[src/rtl/bank_pkg.sv]
// ---------------------------------------------------------------------------
// bank_pkg
// Shared definitions for the bank host sequencer and the bank controller:
// default parameter values, the one-hot sequencer state encoding and a
// helper that identifies the states in which a bank phase is being awaited.
// ---------------------------------------------------------------------------
package bank_pkg;

  localparam int DATA_W_DEF = 8;
  localparam int ADDR_W_DEF = 4;
  localparam int WR_CYC_DEF = 2;
  localparam int TMO_DEF    = 8;

  typedef enum logic [5:0] {
    IDLE   = 6'b000001,
    WR     = 6'b000010,
    WR_REC = 6'b000100,
    RD_PRE = 6'b001000,
    RD_SNS = 6'b010000,
    RSP    = 6'b100000
  } seq_state_e;

  // States in which the sequencer waits on the bank and the timeout runs.
  function automatic logic is_wait_state(input seq_state_e s);
    return (s == WR) || (s == WR_REC) || (s == RD_PRE) || (s == RD_SNS);
  endfunction

endpackage

[src/rtl/bank_tmo_cnt.sv]
// ---------------------------------------------------------------------------
// bank_tmo_cnt
// Wait-cycle counter for bank phases. Counts cycles while en=1 and clr=0;
// expired is high during the TMO-th consecutive enabled cycle, so the owner
// can give up at the end of that cycle.
//
// Ports:
//   clk      clock
//   rst_n    asynchronous active-low reset
//   clr      synchronous clear (takes priority over counting)
//   en       count enable (a wait state is active)
//   expired  this is the TMO-th wait cycle without the awaited event
// ---------------------------------------------------------------------------
module bank_tmo_cnt
  import bank_pkg::*;
#(
  parameter int TMO = TMO_DEF
) (
  input  logic clk,
  input  logic rst_n,
  input  logic clr,
  input  logic en,
  output logic expired
);

  localparam int            CW   = (TMO > 1) ? $clog2(TMO) : 1;
  localparam logic [CW-1:0] LAST = CW'(TMO - 1);

  logic [CW-1:0] cnt;

  // The owner asserts clr whenever it leaves a wait state or times out, so
  // cnt never passes LAST.
  always_ff @(posedge clk or negedge rst_n) begin
    if (!rst_n) begin
      cnt <= '0;
    end else if (clr) begin
      cnt <= '0;
    end else if (en) begin
      cnt <= cnt + CW'(1);
    end
  end

  assign expired = en && (cnt == LAST);

endmodule

[src/rtl/bank_host_seq.sv]
// ---------------------------------------------------------------------------
// bank_host_seq
// Host-side sequencer for one memory bank. Accepts one read or write
// request at a time, walks the bank through its write or precharge/sense
// phases and returns a single response. Every bank phase is guarded by a
// timeout that produces an error response.
//
// Ports:
//   clk, rst_n                    clock, asynchronous active-low reset
//   req_valid/req_ready           host request handshake
//   req_we, req_addr, req_wdata   request fields (latched on accept)
//   rsp_valid/rsp_ready           host response handshake
//   rsp_rdata, rsp_err            read data (0 for writes/timeouts), timeout flag
//   w_en, wl_addr, wdata          write request, latched address/data to bank
//   preb_in, w_drv_in, sa_en_in   bank phase indicators
//   sa_dout                       sense-amp data
// ---------------------------------------------------------------------------
module bank_host_seq
  import bank_pkg::*;
#(
  parameter int DATA_W = DATA_W_DEF,
  parameter int ADDR_W = ADDR_W_DEF,
  parameter int WR_CYC = WR_CYC_DEF,
  parameter int TMO    = TMO_DEF
) (
  input  logic              clk,
  input  logic              rst_n,
  input  logic              req_valid,
  output logic              req_ready,
  input  logic              req_we,
  input  logic [ADDR_W-1:0] req_addr,
  input  logic [DATA_W-1:0] req_wdata,
  output logic              rsp_valid,
  input  logic              rsp_ready,
  output logic [DATA_W-1:0] rsp_rdata,
  output logic              rsp_err,
  output logic              w_en,
  output logic [ADDR_W-1:0] wl_addr,
  output logic [DATA_W-1:0] wdata,
  input  logic              preb_in,
  input  logic              w_drv_in,
  input  logic              sa_en_in,
  input  logic [DATA_W-1:0] sa_dout
);

  localparam logic [3:0] WR_LAST = 4'(WR_CYC);

  seq_state_e state;
  logic       op_we;
  logic [3:0] wr_cnt;
  logic [3:0] wr_cnt_inc;
  logic       evt;
  logic       wait_st;
  logic       tmo_clr;
  logic       tmo_expired;

  // evt is the event the current wait state is waiting for. In WR it fires
  // on the drive cycle that brings the count up to WR_CYC.
  always_comb begin
    wr_cnt_inc = wr_cnt + 4'd1;
    evt        = 1'b0;
    case (state)
      WR:             evt = w_drv_in && (wr_cnt_inc == WR_LAST);
      WR_REC, RD_PRE: evt = !preb_in;
      RD_SNS:         evt = sa_en_in;
      default:        evt = 1'b0;
    endcase
  end

  assign wait_st = is_wait_state(state);

  // Clearing on every exit from a wait state makes the counter start from
  // zero on each entry, including WR -> WR_REC and RD_PRE -> RD_SNS.
  assign tmo_clr = !wait_st || evt || tmo_expired;

  bank_tmo_cnt #(
    .TMO(TMO)
  ) u_tmo (
    .clk    (clk),
    .rst_n  (rst_n),
    .clr    (tmo_clr),
    .en     (wait_st),
    .expired(tmo_expired)
  );

  // Main sequencer. A phase event that lands in the same cycle as the
  // timeout wins, because the awaited event did arrive in time.
  always_ff @(posedge clk or negedge rst_n) begin
    if (!rst_n) begin
      state     <= IDLE;
      req_ready <= 1'b1;
      w_en      <= 1'b0;
      rsp_valid <= 1'b0;
      rsp_err   <= 1'b0;
      rsp_rdata <= '0;
      wl_addr   <= '0;
      wdata     <= '0;
      op_we     <= 1'b0;
      wr_cnt    <= '0;
    end else if (wait_st && !evt && tmo_expired) begin
      state     <= RSP;
      w_en      <= 1'b0;
      rsp_valid <= 1'b1;
      rsp_err   <= 1'b1;
      rsp_rdata <= '0;
    end else begin
      case (state)
        IDLE: begin
          if (req_valid && req_ready) begin
            wl_addr   <= req_addr;
            wdata     <= req_wdata;
            op_we     <= req_we;
            wr_cnt    <= '0;
            req_ready <= 1'b0;
            if (req_we) begin
              state <= WR;
              w_en  <= 1'b1;
            end else begin
              state <= RD_PRE;
            end
          end
        end
        WR: begin
          if (w_drv_in) begin
            wr_cnt <= wr_cnt_inc;
          end
          if (evt) begin
            state <= WR_REC;
            w_en  <= 1'b0;
          end
        end
        WR_REC: begin
          if (evt) begin
            state     <= RSP;
            rsp_valid <= 1'b1;
            rsp_err   <= 1'b0;
            rsp_rdata <= '0;
          end
        end
        RD_PRE: begin
          // Only precharge seen after accept counts, so a sense already in
          // flight at accept time is never captured.
          if (evt) begin
            state <= RD_SNS;
          end
        end
        RD_SNS: begin
          if (evt) begin
            state     <= RSP;
            rsp_valid <= 1'b1;
            rsp_err   <= 1'b0;
            rsp_rdata <= op_we ? '0 : sa_dout;
          end
        end
        RSP: begin
          if (rsp_ready) begin
            state     <= IDLE;
            rsp_valid <= 1'b0;
            rsp_err   <= 1'b0;
            req_ready <= 1'b1;
          end
        end
        default: begin
          state     <= IDLE;
          w_en      <= 1'b0;
          rsp_valid <= 1'b0;
          rsp_err   <= 1'b0;
          req_ready <= 1'b1;
        end
      endcase
    end
  end

endmodule

[config.mk]
export PLATFORM = asap7
export DESIGN_NAME = bank_host_seq
export DESIGN_NICKNAME = d
export VERILOG_FILES = /design/src/rtl/bank_pkg.sv /design/src/rtl/bank_tmo_cnt.sv /design/src/rtl/bank_host_seq.sv
export SDC_FILE = /design/constraint.sdc
export NUM_CORES = 1
export LEC_CHECK = 0
export ABC_AREA = 1
export BUFFER_PORTS_ARGS = -buffer_cell BUFx2_ASAP7_75t_R
export CORE_MARGIN = 1
export CORE_UTILIZATION = 58
export CORNER = WC
export CTS_CLUSTER_SIZE = 12
export DETAILED_ROUTE_END_ITERATION = 8
export GPL_TIMING_DRIVEN = 0
export PLACE_DENSITY_LB_ADDON = 0.1
export SKIP_LAST_GASP = 1
export SYNTH_ARGS = -nofsm -noshare
export SYNTH_HDL_FRONTEND = slang
export SYNTH_SLANG_ARGS = --single-unit
[constraint.sdc]
# times in ps, capacitances in fF
create_clock -name clk -period 1590 [get_ports clk]
set_clock_uncertainty 20 [all_clocks]
set_input_delay 318 -clock clk [delete_from_list [all_inputs] [get_ports clk]]
set_output_delay 318 -clock clk [all_outputs]
set_load 0.5 [all_outputs]
## Word-level counts from Yosys, hierarchy flattened

Index checks and enable logic that the tools add are counted.

- Add/sub/neg operators: 2
- Equal/unequal tests: 21
- Muxes and demuxes: 33
- Bitwise logic cells: 2
- Reduce and logical (&&, ||, !) cells: 28

Operators by type and width:

| operator | number |
|---|---|
| two-way mux 6 bit | 6 |
| two-way mux 8 bit | 4 |
| case mux 6 bit (5 select lines) | 1 |
| case mux 8 bit (2 select lines) | 1 |
| case mux 1 bit (3 select lines) | 5 |
| two-way mux 4 bit | 3 |
| != test 3 x 2 -> 1 bit (second input constant) | 4 |
| AND reduction 4 bit | 3 |
| two-way mux 1 bit | 10 |
| != test 3 bit (second input constant) | 3 |
| AND reduction 3 bit | 3 |
| case mux 4 bit (2 select lines) | 1 |
| OR reduction 4 bit | 2 |
| == test 6 x 1 -> 1 bit (second input constant) | 1 |
| == test 6 x 2 -> 1 bit (second input constant) | 1 |
| == test 6 x 3 -> 1 bit (second input constant) | 1 |
| == test 6 x 4 -> 1 bit (second input constant) | 1 |
| == test 6 x 5 -> 1 bit (second input constant) | 1 |
| == test 6 bit (second input constant) | 1 |
| two-way mux 3 bit | 2 |
| != test 2 bit (second input constant) | 3 |
| logical AND 1 bit | 5 |
| logical OR 1 bit | 5 |
| AND reduction 5 bit | 1 |
| 12 further kinds | 18 |

- Register bits after elaboration: 38
- Bits of input ports: 28
- Output and inout port bits: 24
- Word-level logic and storage cells: 97

## Longest topological paths before layout

Gate-level depths: netlist of run 1.

- Word-level depth: 9
- Gate-level depth with buffers: 12
- Gate-level depth less buffers: 11

## Hierarchy

From an unflattened synthesis of run 1, not the netlist that was laid out.

- Cells, all modules: 247
- Area, all modules: 32.980 um^2

Modules (own cells, without submodules):

| module | instances | cells an instance | area an instance (um^2) |
|---|---|---|---|
| bank_host_seq | 1 | 227 | 30.283 |
| bank_tmo_cnt | 1 | 20 | 2.697 |

## Worst setup path before layout of run 1

Ideal clock, no wire load.

- Path kind: input -> register
- Start point: in w_drv_in
- End point: reg wr_cnt[1]
- Library setup time: 39.9 ps
- Data arrival time: 591.3 ps
- Path slack: 938.8 ps
- Cell stages on the path: 10
- Cells stage by stage: AND3x1 > NAND2x1 > OAI21x1 > NOR2x2 > NAND2x2 > BUFx6f > AND3x4 > BUFx12f > NAND2x2 > OAI21x1

- Cells in the longest elaborated chain, start to end: 7

Ends and longest elaborated chain:

| item | RTL line | source |
|---|---|---|
| start, declared | bank_host_seq.sv:41 | `input logic w_drv_in,` |
| logical AND 1 bit | bank_host_seq.sv:63 | `WR: evt = w_drv_in && (wr_cnt_inc == WR_LAST);` |
| case mux 1 bit (3 select lines) | bank_host_seq.sv:62 | `case (state)` |
| zero test 1 bit | bank_host_seq.sv:100 | `end else if (wait_st && !evt && tmo_expired) begin` |
| logical AND 1 bit (2 in a row) | bank_host_seq.sv:100 |  |
| inverter 1 bit (no line) | n/a |  |
| AND reduction 4 bit (no line) * | n/a |  |
| end signal, assigned | bank_host_seq.sv:125 | `wr_cnt <= wr_cnt_inc;` |
| end, declared | bank_host_seq.sv:50 | `logic [3:0] wr_cnt;` |

Every way passes the cells marked *; elsewhere a longest branch is shown, timed or not.
A chain may end at the register's enable or synchronous reset.

## Worst setup path in the final report of run 1

Ends and elaborated chain as after synthesis.

==> results.sh, run 1 <==
export IMPL_finalCritPeriodShare=0.384
export IMPL_max_slew_worst_pin_slew_ps=259
export IMPL_core_area_um2=53.9
export IMPL_route_vias_total=2193
export IMPL_timing_critical_path_to_type="flop"
export IMPL_drv_cap=0
export IMPL_slew_headroom=0.191
export IMPL_cts_sinks=38
export IMPL_m2_length_um=197
export IMPL_ys_types=27
export IMPL_die_y_um=9.47
export IMPL_synth_top_area_share=0.445
export IMPL_cts_tree="done"
export IMPL_drc=0
export IMPL_max_stage_delay_ps=41
export IMPL_htree_levels=2
export IMPL_min_period_ps=610
export IMPL_path_class="in2reg"
export IMPL_io_buffers=51
export IMPL_arrival_ps=636
export IMPL_path_cells="BUFx2 -> AND3x1 -> NAND2x1 -> OAI21x1 -> NOR2x2 -> NAND2x2 -> BUFx6f -> AND3x4 -> BUFx12f -> NAND2x2 -> OAI21x1"
export IMPL_clk_pin_slew_ps=56
export IMPL_grtUsageTotal=0.0816
export IMPL_dr_first_iter_drc_count=27
export IMPL_grt_max_degree=39
export IMPL_fin_nets=362
export IMPL_ys_seq_area_frac=0.445
export IMPL_grt_pass1_wl_um=926
export IMPL_fmax_mhz=1640
export IMPL_m4_length_um=54
export IMPL_drt_pass1_iter_count=4
export IMPL_irDropWorstVdd_mv=0.723
export IMPL_holdPathStages=1
export IMPL_die_x_um=9.47
export IMPL_hold_class="reg2reg"
export IMPL_ctsHoldBuffers=0
export IMPL_root_buffer="BUFx2"
export IMPL_status="completed"
export IMPL_fillers=321
export IMPL_clk_path_buf_depth=2
export IMPL_ys_warn_count=1
export IMPL_r2r_cells=12
export IMPL_grt_overflow_total=0
export IMPL_hold_ws_ps=71.2
export IMPL_crit_fanout=10
export IMPL_antenna_left=0
export IMPL_dpl_hpwl_um=430
export IMPL_report_final_slew_viol_count=0
export IMPL_leakagePower_uw=0.399
export IMPL_cts_setup_buffers=0
export IMPL_synth_area_leaders="DFFASRHQNx1 (45%), NOR2x1 (11%), AO21x1 (6.5%)"
export IMPL_start_kind="input pin"
export IMPL_critPathSlowestCell="AND3x4"
export IMPL_route_m3_wl_um=263
export IMPL_worstSkewPairLatency_ps=80
export IMPL_n_antenna_cell=0
export IMPL_synthCells=239
export IMPL_syn_area_um2=32.4
export IMPL_die_area_um2=89.7
export IMPL_syn_area_per_cell_um2=0.135
export IMPL_ys_ff_latch=38
export IMPL_area_growth_pct=23.9
export IMPL_num_rows=27
export IMPL_rsz0062_at_grt="no"
export IMPL_finalHoldViolations=0
export IMPL_cts_buffers=5
export IMPL_place_gp_congestion=0.513
export IMPL_initial_core_util=0.600
export IMPL_power_density_nw_per_um2=2400
export IMPL_setup_tns_ps=0
export IMPL_wire_per_inst_um=1.39
export IMPL_viasPerCell=5.64
export IMPL_io_pins=52
export IMPL_critPathRequiredTime_ps=1616
export IMPL_grt_pass1_vias=2165
export IMPL_synth_largest_area_cell="DFFASRHQNx1"
export IMPL_wl_um=541
export IMPL_cts_repair_resized=0
export IMPL_layout_drive_gt1_share=0.287
export IMPL_finalSetupViolations=0
final cells by class:
cell class,count,area (µm²),area share
buffer,6,0.714,0.0178
clock inverter,1,0.0875,0.00218
timing repair buffer,51,3.72,0.0927
clock buffer,7,0.744,0.0185
multi-input combinational,150,15.3,0.380
inverter,44,1.95,0.0487
tie,38,1.66,0.0414
sequential,38,14.4,0.359
tap,54,1.57,0.0393
worst max-delay path, delay by kind of cell:
family | cells | cell delay (ps)
buffers and inverters | 3 | 89
AO/OA/AOI/OAI | 2 | 41
AND/OR/NAND/NOR | 6 | 184
final timing paths:
path	endpoint	slack (ps)	from
max in group asynchronous	state[0]	1170	rst_n
min	wr_cnt[3]	71	wr_cnt[3]
min reg2reg	wr_cnt[3]	71	wr_cnt[3]
max	wr_cnt[1]	980	w_drv_in
min in group asynchronous	state[3]	257	rst_n
max reg2reg	wr_cnt[1]	1002	state[5]
synthesized netlist by cell type:
cell type and n:
AND2x2 8, AND3x1 15, AND3x4 1, AO21x1 24, AO31x2 1, AOI21x1 1
BUFx12f 1, BUFx2 3, BUFx3 1, BUFx6f 1, DFFASRHQNx1 38, INVx1 43
INVx3 1, NAND2x1 16, NAND2x2 12, NAND3x1 3, NOR2x1 39, NOR2x2 2
NOR3x1 1, OA21x2 3, OAI21x1 18, OR2x2 1, OR3x1 2, OR4x1 1
TIEHIx1 1, XNOR2x2 1, XOR2x2 1
placed cells by master (no fill, tap or decap), types with 2 or more instances in the layout:
cell | Yosys | final
OAI21x1 | 18 | 18
AND2x2 | 8 | 8
DFFASRHQNx1 | 38 | 38
OA21x2 | 3 | 3
AND3x1 | 15 | 15
BUFx2 | 3 | 59
INVx1 | 43 | 43
NOR2x1 | 39 | 39
NAND2x2 | 12 | 12
AO21x1 | 24 | 24
NAND3x1 | 3 | 3
NAND2x1 | 16 | 16
OR3x1 | 2 | 2
NOR2x2 | 2 | 2
TIEHIx1 | 1 | 38
through the flow:
step	std cells	cell area [µm²]	util	setup slack (ps)	total power, µW
after floorplan	276	34.0	-	939	73.0
after global placement	381	39.3	0.728	891	82.3
after detailed placement	381	39.3	0.728	891	83.0
after CTS	389	40.1	0.744	981	96.8
after global routing	389	40.1	0.744	970	100
final	389	40.1	0.744	980	96.3
power by group:
group | internal (µW) | switching (µW) | leakage (µW) | total, µW
registers | 27.2 | 4.89 | 0.0838 | 32.2
clock network | 6.50 | 7.52 | 0.0137 | 14.0
logic | 23.0 | 26.8 | 0.301 | 50.1
state kept, by name (all words and copies together) (netlist names), 3 cells and up:
name / count
wr_cnt: 4
rsp_rdata: 8
u_tmo.cnt: 3
wdata: 8
state: 6
wl_addr: 4
per-layer routing:
metal  up-vias  part of all wire  global-route usage
M1         889                 -                   -
M4          33              0.10              0.0291
M6           0                 0                   0
M7           -                 0                   0
M2        1153              0.36               0.175
M5           0             0.046              0.0314
M3         118              0.49               0.164
cell families (layout without fill, tap and decap cells):
family / Yosys count / in the layout / synth area share
XOR/XNOR: 2 / 2 / 0.00991
AO/OA/AOI/OAI: 47 / 47 / 0.150
buffers and inverters: 50 / 109 / 0.0824
other: 1 / 38 / 0.00135
flip-flops: 38 / 38 / 0.445
AND/OR/NAND/NOR: 101 / 101 / 0.311
(Power assumes the default switching activity.)
==> run 2: changes to the inputs <==
--- a/config.mk
+++ b/config.mk
@@ -5,10 +5,10 @@
 export SDC_FILE = /design/constraint.sdc
 export NUM_CORES = 1
 export LEC_CHECK = 0
-export ABC_AREA = 1
+export ABC_AREA = 0
 export BUFFER_PORTS_ARGS = -buffer_cell BUFx2_ASAP7_75t_R
 export CORE_MARGIN = 1
-export CORE_UTILIZATION = 58
+export CORE_UTILIZATION = 55
 export CORNER = WC
 export CTS_CLUSTER_SIZE = 12
 export DETAILED_ROUTE_END_ITERATION = 8
==> constraint.sdc (replaced) <==
# times in ps, capacitances in fF
create_clock -name clk -period 600 [get_ports clk]
set_clock_uncertainty 20 [all_clocks]
set_input_delay 120 -clock clk [delete_from_list [all_inputs] [get_ports clk]]
set_output_delay 120 -clock clk [all_outputs]
set_load 0.5 [all_outputs]
==> run 2 against run 1 <==
Against the previous run: critical path depth decreased by 3; register-to-register slack worse by 940 ps; core utilization is 4.1 points lower; count of clock-buffer cells in the layout stayed put; via count is 1.2% higher; worst setup slack got worse by 920 ps; sequential share of layout area rose by 2.4 points; sequential power grew to 3.1 times the previous value; non-clock buffer count increased by 6; global-route usage up 0.43 points; largest cell class is now registers.
==> results.sh, run 2 <==
export IMPL_report_final_slew_viol_count=0
export IMPL_cts_repair_resized=0
export IMPL_path_class="reg2reg"
export IMPL_leakagePower_uw=0.372
export IMPL_ys_warn_count=1
export IMPL_io_pins=52
export IMPL_status="completed"
export IMPL_area_growth_pct=25.7
export IMPL_start_kind="flop"
export IMPL_cts_buffers=5
export IMPL_n_antenna_cell=0
export IMPL_cts_setup_buffers=0
export IMPL_clk_pin_slew_ps=54
export IMPL_synth_area_leaders="DFFASRHQNx1 (48%), AO21x1 (7.3%), INVx1 (5.3%)"
export IMPL_layout_drive_gt1_share=0.292
export IMPL_cts_tree="done"
export IMPL_ctsHoldBuffers=0
export IMPL_m2_length_um=206
export IMPL_grt_overflow_total=0
export IMPL_r2r_cells=8
export IMPL_total_power_uw=277
export IMPL_cts_sinks=38
export IMPL_drt_pass1_iter_count=2
export IMPL_hold_ws_ps=41.3
export IMPL_die_x_um=9.38
export IMPL_num_rows=27
export IMPL_timing_rr_start="state[5]"
export IMPL_synthFlopType="DFFASRHQNx1"
export IMPL_ys_types=33
export IMPL_holdPathEnd="wl_addr[2]"
export IMPL_route_vias_total=2220
export IMPL_rsz0062_at_grt="no"
export IMPL_wire_per_inst_um=1.60
export IMPL_reg_top3="rsp_rdata: 8 flops, wdata: 8 flops, state: 6 flops"
export IMPL_final_cell_area_um2=37.6
export IMPL_ys_seq_area_frac=0.481
export IMPL_r2r_setup_slack_ps=61
export IMPL_clk_path_buf_depth=2
export IMPL_htree_levels=2
export IMPL_synth_top_area_share=0.481
export IMPL_fmax_mhz=1850
export IMPL_fin_nets=333
export IMPL_timing_critical_path_to_type="flop"
export IMPL_drc=0
export IMPL_yosysMostFrequentCell="DFFASRHQNx1"
export IMPL_irDropWorstVdd_mv=1.98
export IMPL_die_area_um2=87.9
export IMPL_final_cell_mix="BUFx2 (59), DFFASRHQNx1 (38), TIEHIx1 (38)"
export IMPL_crit_fanout=10
export IMPL_grtUsageTotal=0.0860
export IMPL_syn_area_um2=29.9
export IMPL_antenna_left=0
export IMPL_critPathRequiredTime_ps=623
export IMPL_grt_max_degree=39
export IMPL_die_y_um=9.38
export IMPL_arrival_ps=563
export IMPL_holdPathStages=2
export IMPL_dpl_hpwl_um=434
export IMPL_synthArstFlopShare=1.00
export IMPL_syn_area_per_cell_um2=0.142
export IMPL_initial_core_util=0.559
export IMPL_io_buffers=51
export IMPL_fillers=304
export IMPL_m4_length_um=65
export IMPL_hold_class="in2reg"
export IMPL_place_gp_congestion=0.517
export IMPL_grt_pass1_vias=2233
export IMPL_slew_headroom=0.192
export IMPL_placed_cell_area_um2=36.8
export IMPL_r2r_end="wr_cnt[1]"
export IMPL_finalHoldViolations=0
export IMPL_grt_pass1_wl_um=970
export IMPL_hp_start="req_addr[2]"
export IMPL_fin_util=0.702
export IMPL_route_m3_wl_um=275
export IMPL_setup_tns_ps=0
export IMPL_viasPerCell=6.18
export IMPL_synthCells=210
export IMPL_power_density_nw_per_um2=7380
export IMPL_finalCritPeriodShare=0.899
export IMPL_final_common_cell="BUFx2"
export IMPL_wl_um=574
export IMPL_finalSetupViolations=0
export IMPL_worstSkewPairLatency_ps=78
export IMPL_ys_ff_latch=38
export IMPL_dr_first_iter_drc_count=36
export IMPL_drv_cap=0
export IMPL_max_slew_worst_pin_slew_ps=259
export IMPL_synth_largest_area_cell="DFFASRHQNx1"
export IMPL_min_period_ps=539
export IMPL_synthTopCellsByCount="DFFASRHQNx1 (38), INVx1 (36), AO21x1 (25)"
export IMPL_root_buffer="BUFx2"
export IMPL_core_area_um2=53.5
==> run 2: logic make-up (layout without fill, tap and decap cells) <==
kind of cell | after synthesis | after routing | synth area share
AO/OA/AOI/OAI | 52 | 52 | 0.186
XOR/XNOR | 3 | 3 | 0.0161
buffers and inverters | 48 | 106 | 0.0921
flip-flops | 38 | 38 | 0.481
other | 1 | 38 | 0.00146
AND/OR/NAND/NOR | 68 | 68 | 0.223
==> run 2: final cells by class <==
cell class	instances	area (µm²)	share of cell area
Sequential cell	38	14.4	0.383
Multi-Input combinational cell	123	12.7	0.338
Timing Repair Buffer	51	3.72	0.0989
Tie cell	38	1.66	0.0442
Inverter	36	1.57	0.0419
Tap cell	54	1.57	0.0419
Buffer	12	1.18	0.0314
Clock buffer	7	0.773	0.0206
==> run 2: critical path, stage by stage, from the launching register on <==
cell         delay [ps]
DFFASRHQNx1         127
AND2x2               50
AND5x1               48
AO21x1               38
BUFx3                38
OR3x1                63
BUFx6f               41
OA211x2              56
OAI22x1              21
==> run 2: worst max-delay path by stage <==
stage	cells after the start	endpoint	from
after global routing	8	wr_cnt[1]	state[5]
after CTS	8	wr_cnt[1]	state[5]
after detailed placement	8	wr_cnt[1]	state[5]
after floorplan	8	wr_cnt[1]	state[5]
after global placement	8	wr_cnt[1]	state[5]
final	8	wr_cnt[1]	state[5]
==> run 2: where the power goes <==
part	switching (µW)	internal (µW)	total (µW)
combinational	66.4	75.1	142
sequential	17.0	82.4	99.5
clock	18.5	17.6	36.1
==> run 2: layer usage <==
layer	part of all wire	GRT usage
M7	0	0
M6	0	0
M5	0.047	0.0289
M4	0.11	0.0380
M3	0.48	0.174
M2	0.36	0.180
==> run 2: through the flow <==
| stage | instances | setup slack [ps] |
|---|---|---|
| after floorplan | 247 | 99.9 |
| after global placement | 352 | 74.3 |
| after detailed placement | 352 | 74.8 |
| after CTS | 359 | 62.4 |
| after global routing | 359 | 44.4 |
| final | 359 | 60.6 |
==> run 3: changes to the inputs <==
--- a/config.mk
+++ b/config.mk
@@ -6,12 +6,13 @@
 export NUM_CORES = 1
 export LEC_CHECK = 0
 export ABC_AREA = 0
-export BUFFER_PORTS_ARGS = -buffer_cell BUFx2_ASAP7_75t_R
 export CORE_MARGIN = 1
-export CORE_UTILIZATION = 55
+export CORE_UTILIZATION = 58
 export CORNER = WC
+export CTS_BUF_LIST = BUFx2_ASAP7_75t_R BUFx4_ASAP7_75t_R BUFx8_ASAP7_75t_R
 export CTS_CLUSTER_SIZE = 12
 export DETAILED_ROUTE_END_ITERATION = 8
+export DONT_BUFFER_PORTS = 1
 export GPL_TIMING_DRIVEN = 0
 export PLACE_DENSITY_LB_ADDON = 0.1
 export SKIP_LAST_GASP = 1
==> run 3 against run 2 <==
Against the previous run: count of clock-buffer cells in the layout down 1; wire length shrank 3.0%; worst hold slack got worse by 29 ps; global-route usage decreased by 0.22 points; first-iteration DRC count is 33% lower; critical endpoint unchanged; highest routed layer unchanged.
==> results.sh, run 3 (synthesis results as in run 2) <==
export IMPL_status="completed"
export IMPL_n_antenna_cell=0
export IMPL_place_ws_ps=70.6
export IMPL_final_cell_mix="DFFASRHQNx1 (38), TIEHIx1 (38), INVx1 (36)"
export IMPL_r2r_end="wr_cnt[1]"
export IMPL_dr_first_iter_drc_count=24
export IMPL_cts_repair_resized=0
export IMPL_clk_pin_slew_ps=58
export IMPL_irDropWorstVdd_mv=1.74
export IMPL_timing_rr_start="state[5]"
export IMPL_critPathSlowestCell="DFFASRHQNx1"
export IMPL_layout_drive_gt1_share=0.156
export IMPL_hold_class="in2reg"
export IMPL_finalCritPeriodShare=0.906
export IMPL_dpl_hpwl_um=413
export IMPL_viasPerCell=6.85
export IMPL_antenna_left=0
export IMPL_drv_cap=0
export IMPL_root_buffer="BUFx2"
export IMPL_cp_top_family="simple AND/OR/NAND/NOR gates"
export IMPL_fin_nets=283
export IMPL_holdPathStages=1
export IMPL_clk_path_buf_depth=2
export IMPL_area_growth_pct=13.0
export IMPL_die_x_um=9.18
export IMPL_htree_levels=2
export IMPL_start_kind="flop"
export IMPL_path_cells="AND2x2 -> AND5x1 -> AO21x1 -> BUFx3 -> OR3x1 -> BUFx6f -> OA211x2 -> OAI22x1"
export IMPL_timing_critical_path_to_type="flop"
export IMPL_setup_tns_ps=0
export IMPL_path_class="reg2reg"
export IMPL_finalSetupViolations=0
export IMPL_grt_pass1_wl_um=912
export IMPL_holdPathEnd="wdata[2]"
export IMPL_report_final_slew_viol_count=0
export IMPL_die_area_um2=84.3
export IMPL_worstSkewPairLatency_ps=81
export IMPL_final_cell_area_um2=33.8
export IMPL_grt_pass1_vias=1884
export IMPL_wl_um=557
export IMPL_power_density_nw_per_um2=7560
export IMPL_min_period_ps=543
export IMPL_arrival_ps=568
export IMPL_reg_top3="rsp_rdata: 8 flops, wdata: 8 flops, state: 6 flops"
export IMPL_route_vias_total=2111
export IMPL_place_gp_congestion=0.517
export IMPL_io_buffers=0
export IMPL_r2r_cells=8
export IMPL_finalHoldViolations=0
export IMPL_drc=0
export IMPL_crit_fanout=10
export IMPL_r2r_setup_slack_ps=57
export IMPL_grt_max_degree=39
export IMPL_fin_ws_ps=56.5
export IMPL_max_slew_worst_pin_slew_ps=250
export IMPL_hp_start="req_wdata[2]"
export IMPL_grt_overflow_total=0
export IMPL_hold_ws_ps=12.7
export IMPL_leakagePower_uw=0.309
export IMPL_io_pins=52
export IMPL_critPathRequiredTime_ps=624
export IMPL_cts_sinks=38
export IMPL_placed_cell_area_um2=33.1
export IMPL_grtUsageTotal=0.0837
export IMPL_fmax_mhz=1840
export IMPL_wire_per_inst_um=1.81
export IMPL_rsz0062_at_grt="no"
export IMPL_max_stage_delay_ps=129
export IMPL_drt_pass1_iter_count=2
export IMPL_cts_tree="done"
export IMPL_num_rows=26
export IMPL_cts_buffers=5
export IMPL_core_area_um2=50.0
export IMPL_die_y_um=9.18
export IMPL_crit_buf_inv=2
export IMPL_initial_core_util=0.598
export IMPL_slew_headroom=0.219
-- run 3: cell count changes in the layout (fill, tap and decap cells not counted), sizes merged --
cell,before,now
BUF,70,19
INV,36,38
-- run 3: how the worst max path moves through the flow --
| stage | startpoint | end | slack [ps] | cells after the start |
|---|---|---|---|---|
| floorplan | state[5] | wr_cnt[1] | 100 | 8 |
| global placement | state[5] | wr_cnt[1] | 73 | 8 |
| detailed placement | state[5] | wr_cnt[1] | 71 | 8 |
| CTS | state[5] | wr_cnt[1] | 60 | 8 |
| global route | state[5] | wr_cnt[1] | 41 | 8 |
| finish | state[5] | wr_cnt[1] | 57 | 8 |
-- run 3: repair_timing --
item / 4_1_cts / 5_1_grt
setup buffers: 0 / 0
hold endpoints to repair: 38 / 0
hold buffers: 1 / 0
-- run 3: power breakdown --
part | switching [µW] | internal (µW)
registers | 16.9 | 82.4
clock network | 19.5 | 12.2
logic | 61.9 | 62.2
total | 98.3 | 157
-- run 3: area by class of cell --
type | count | area (µm²)
Tap cell | 52 | 1.52
Multi-Input combinational cell | 123 | 12.7
Sequential cell | 38 | 14.4
Tie cell | 38 | 1.66
Buffer | 12 | 1.18
Clock inverter | 2 | 0.146
Timing Repair Buffer | 1 | 0.0729
Inverter | 36 | 1.57
Fill cell | 280 | 16.2
Clock buffer | 6 | 0.539
-- run 3: metrics by stage --
step	utilization	power (µW)	std cells
2_1_floorplan	-	210	247
3_5_place_dp	0.661	224	299
5_1_grt	0.676	266	308
6_report	0.676	255	308
4_1_cts	0.676	256	308
3_3_place_gp	0.661	222	299
-- run 3: layer usage --
layer	share of wire	GRT usage	wire, µm
M2	0.38	0.190	210
M3	0.46	0.153	254
M7	0	0	0
M5	0.059	0.0320	33
M6	0	0	0
M4	0.11	0.0364	60
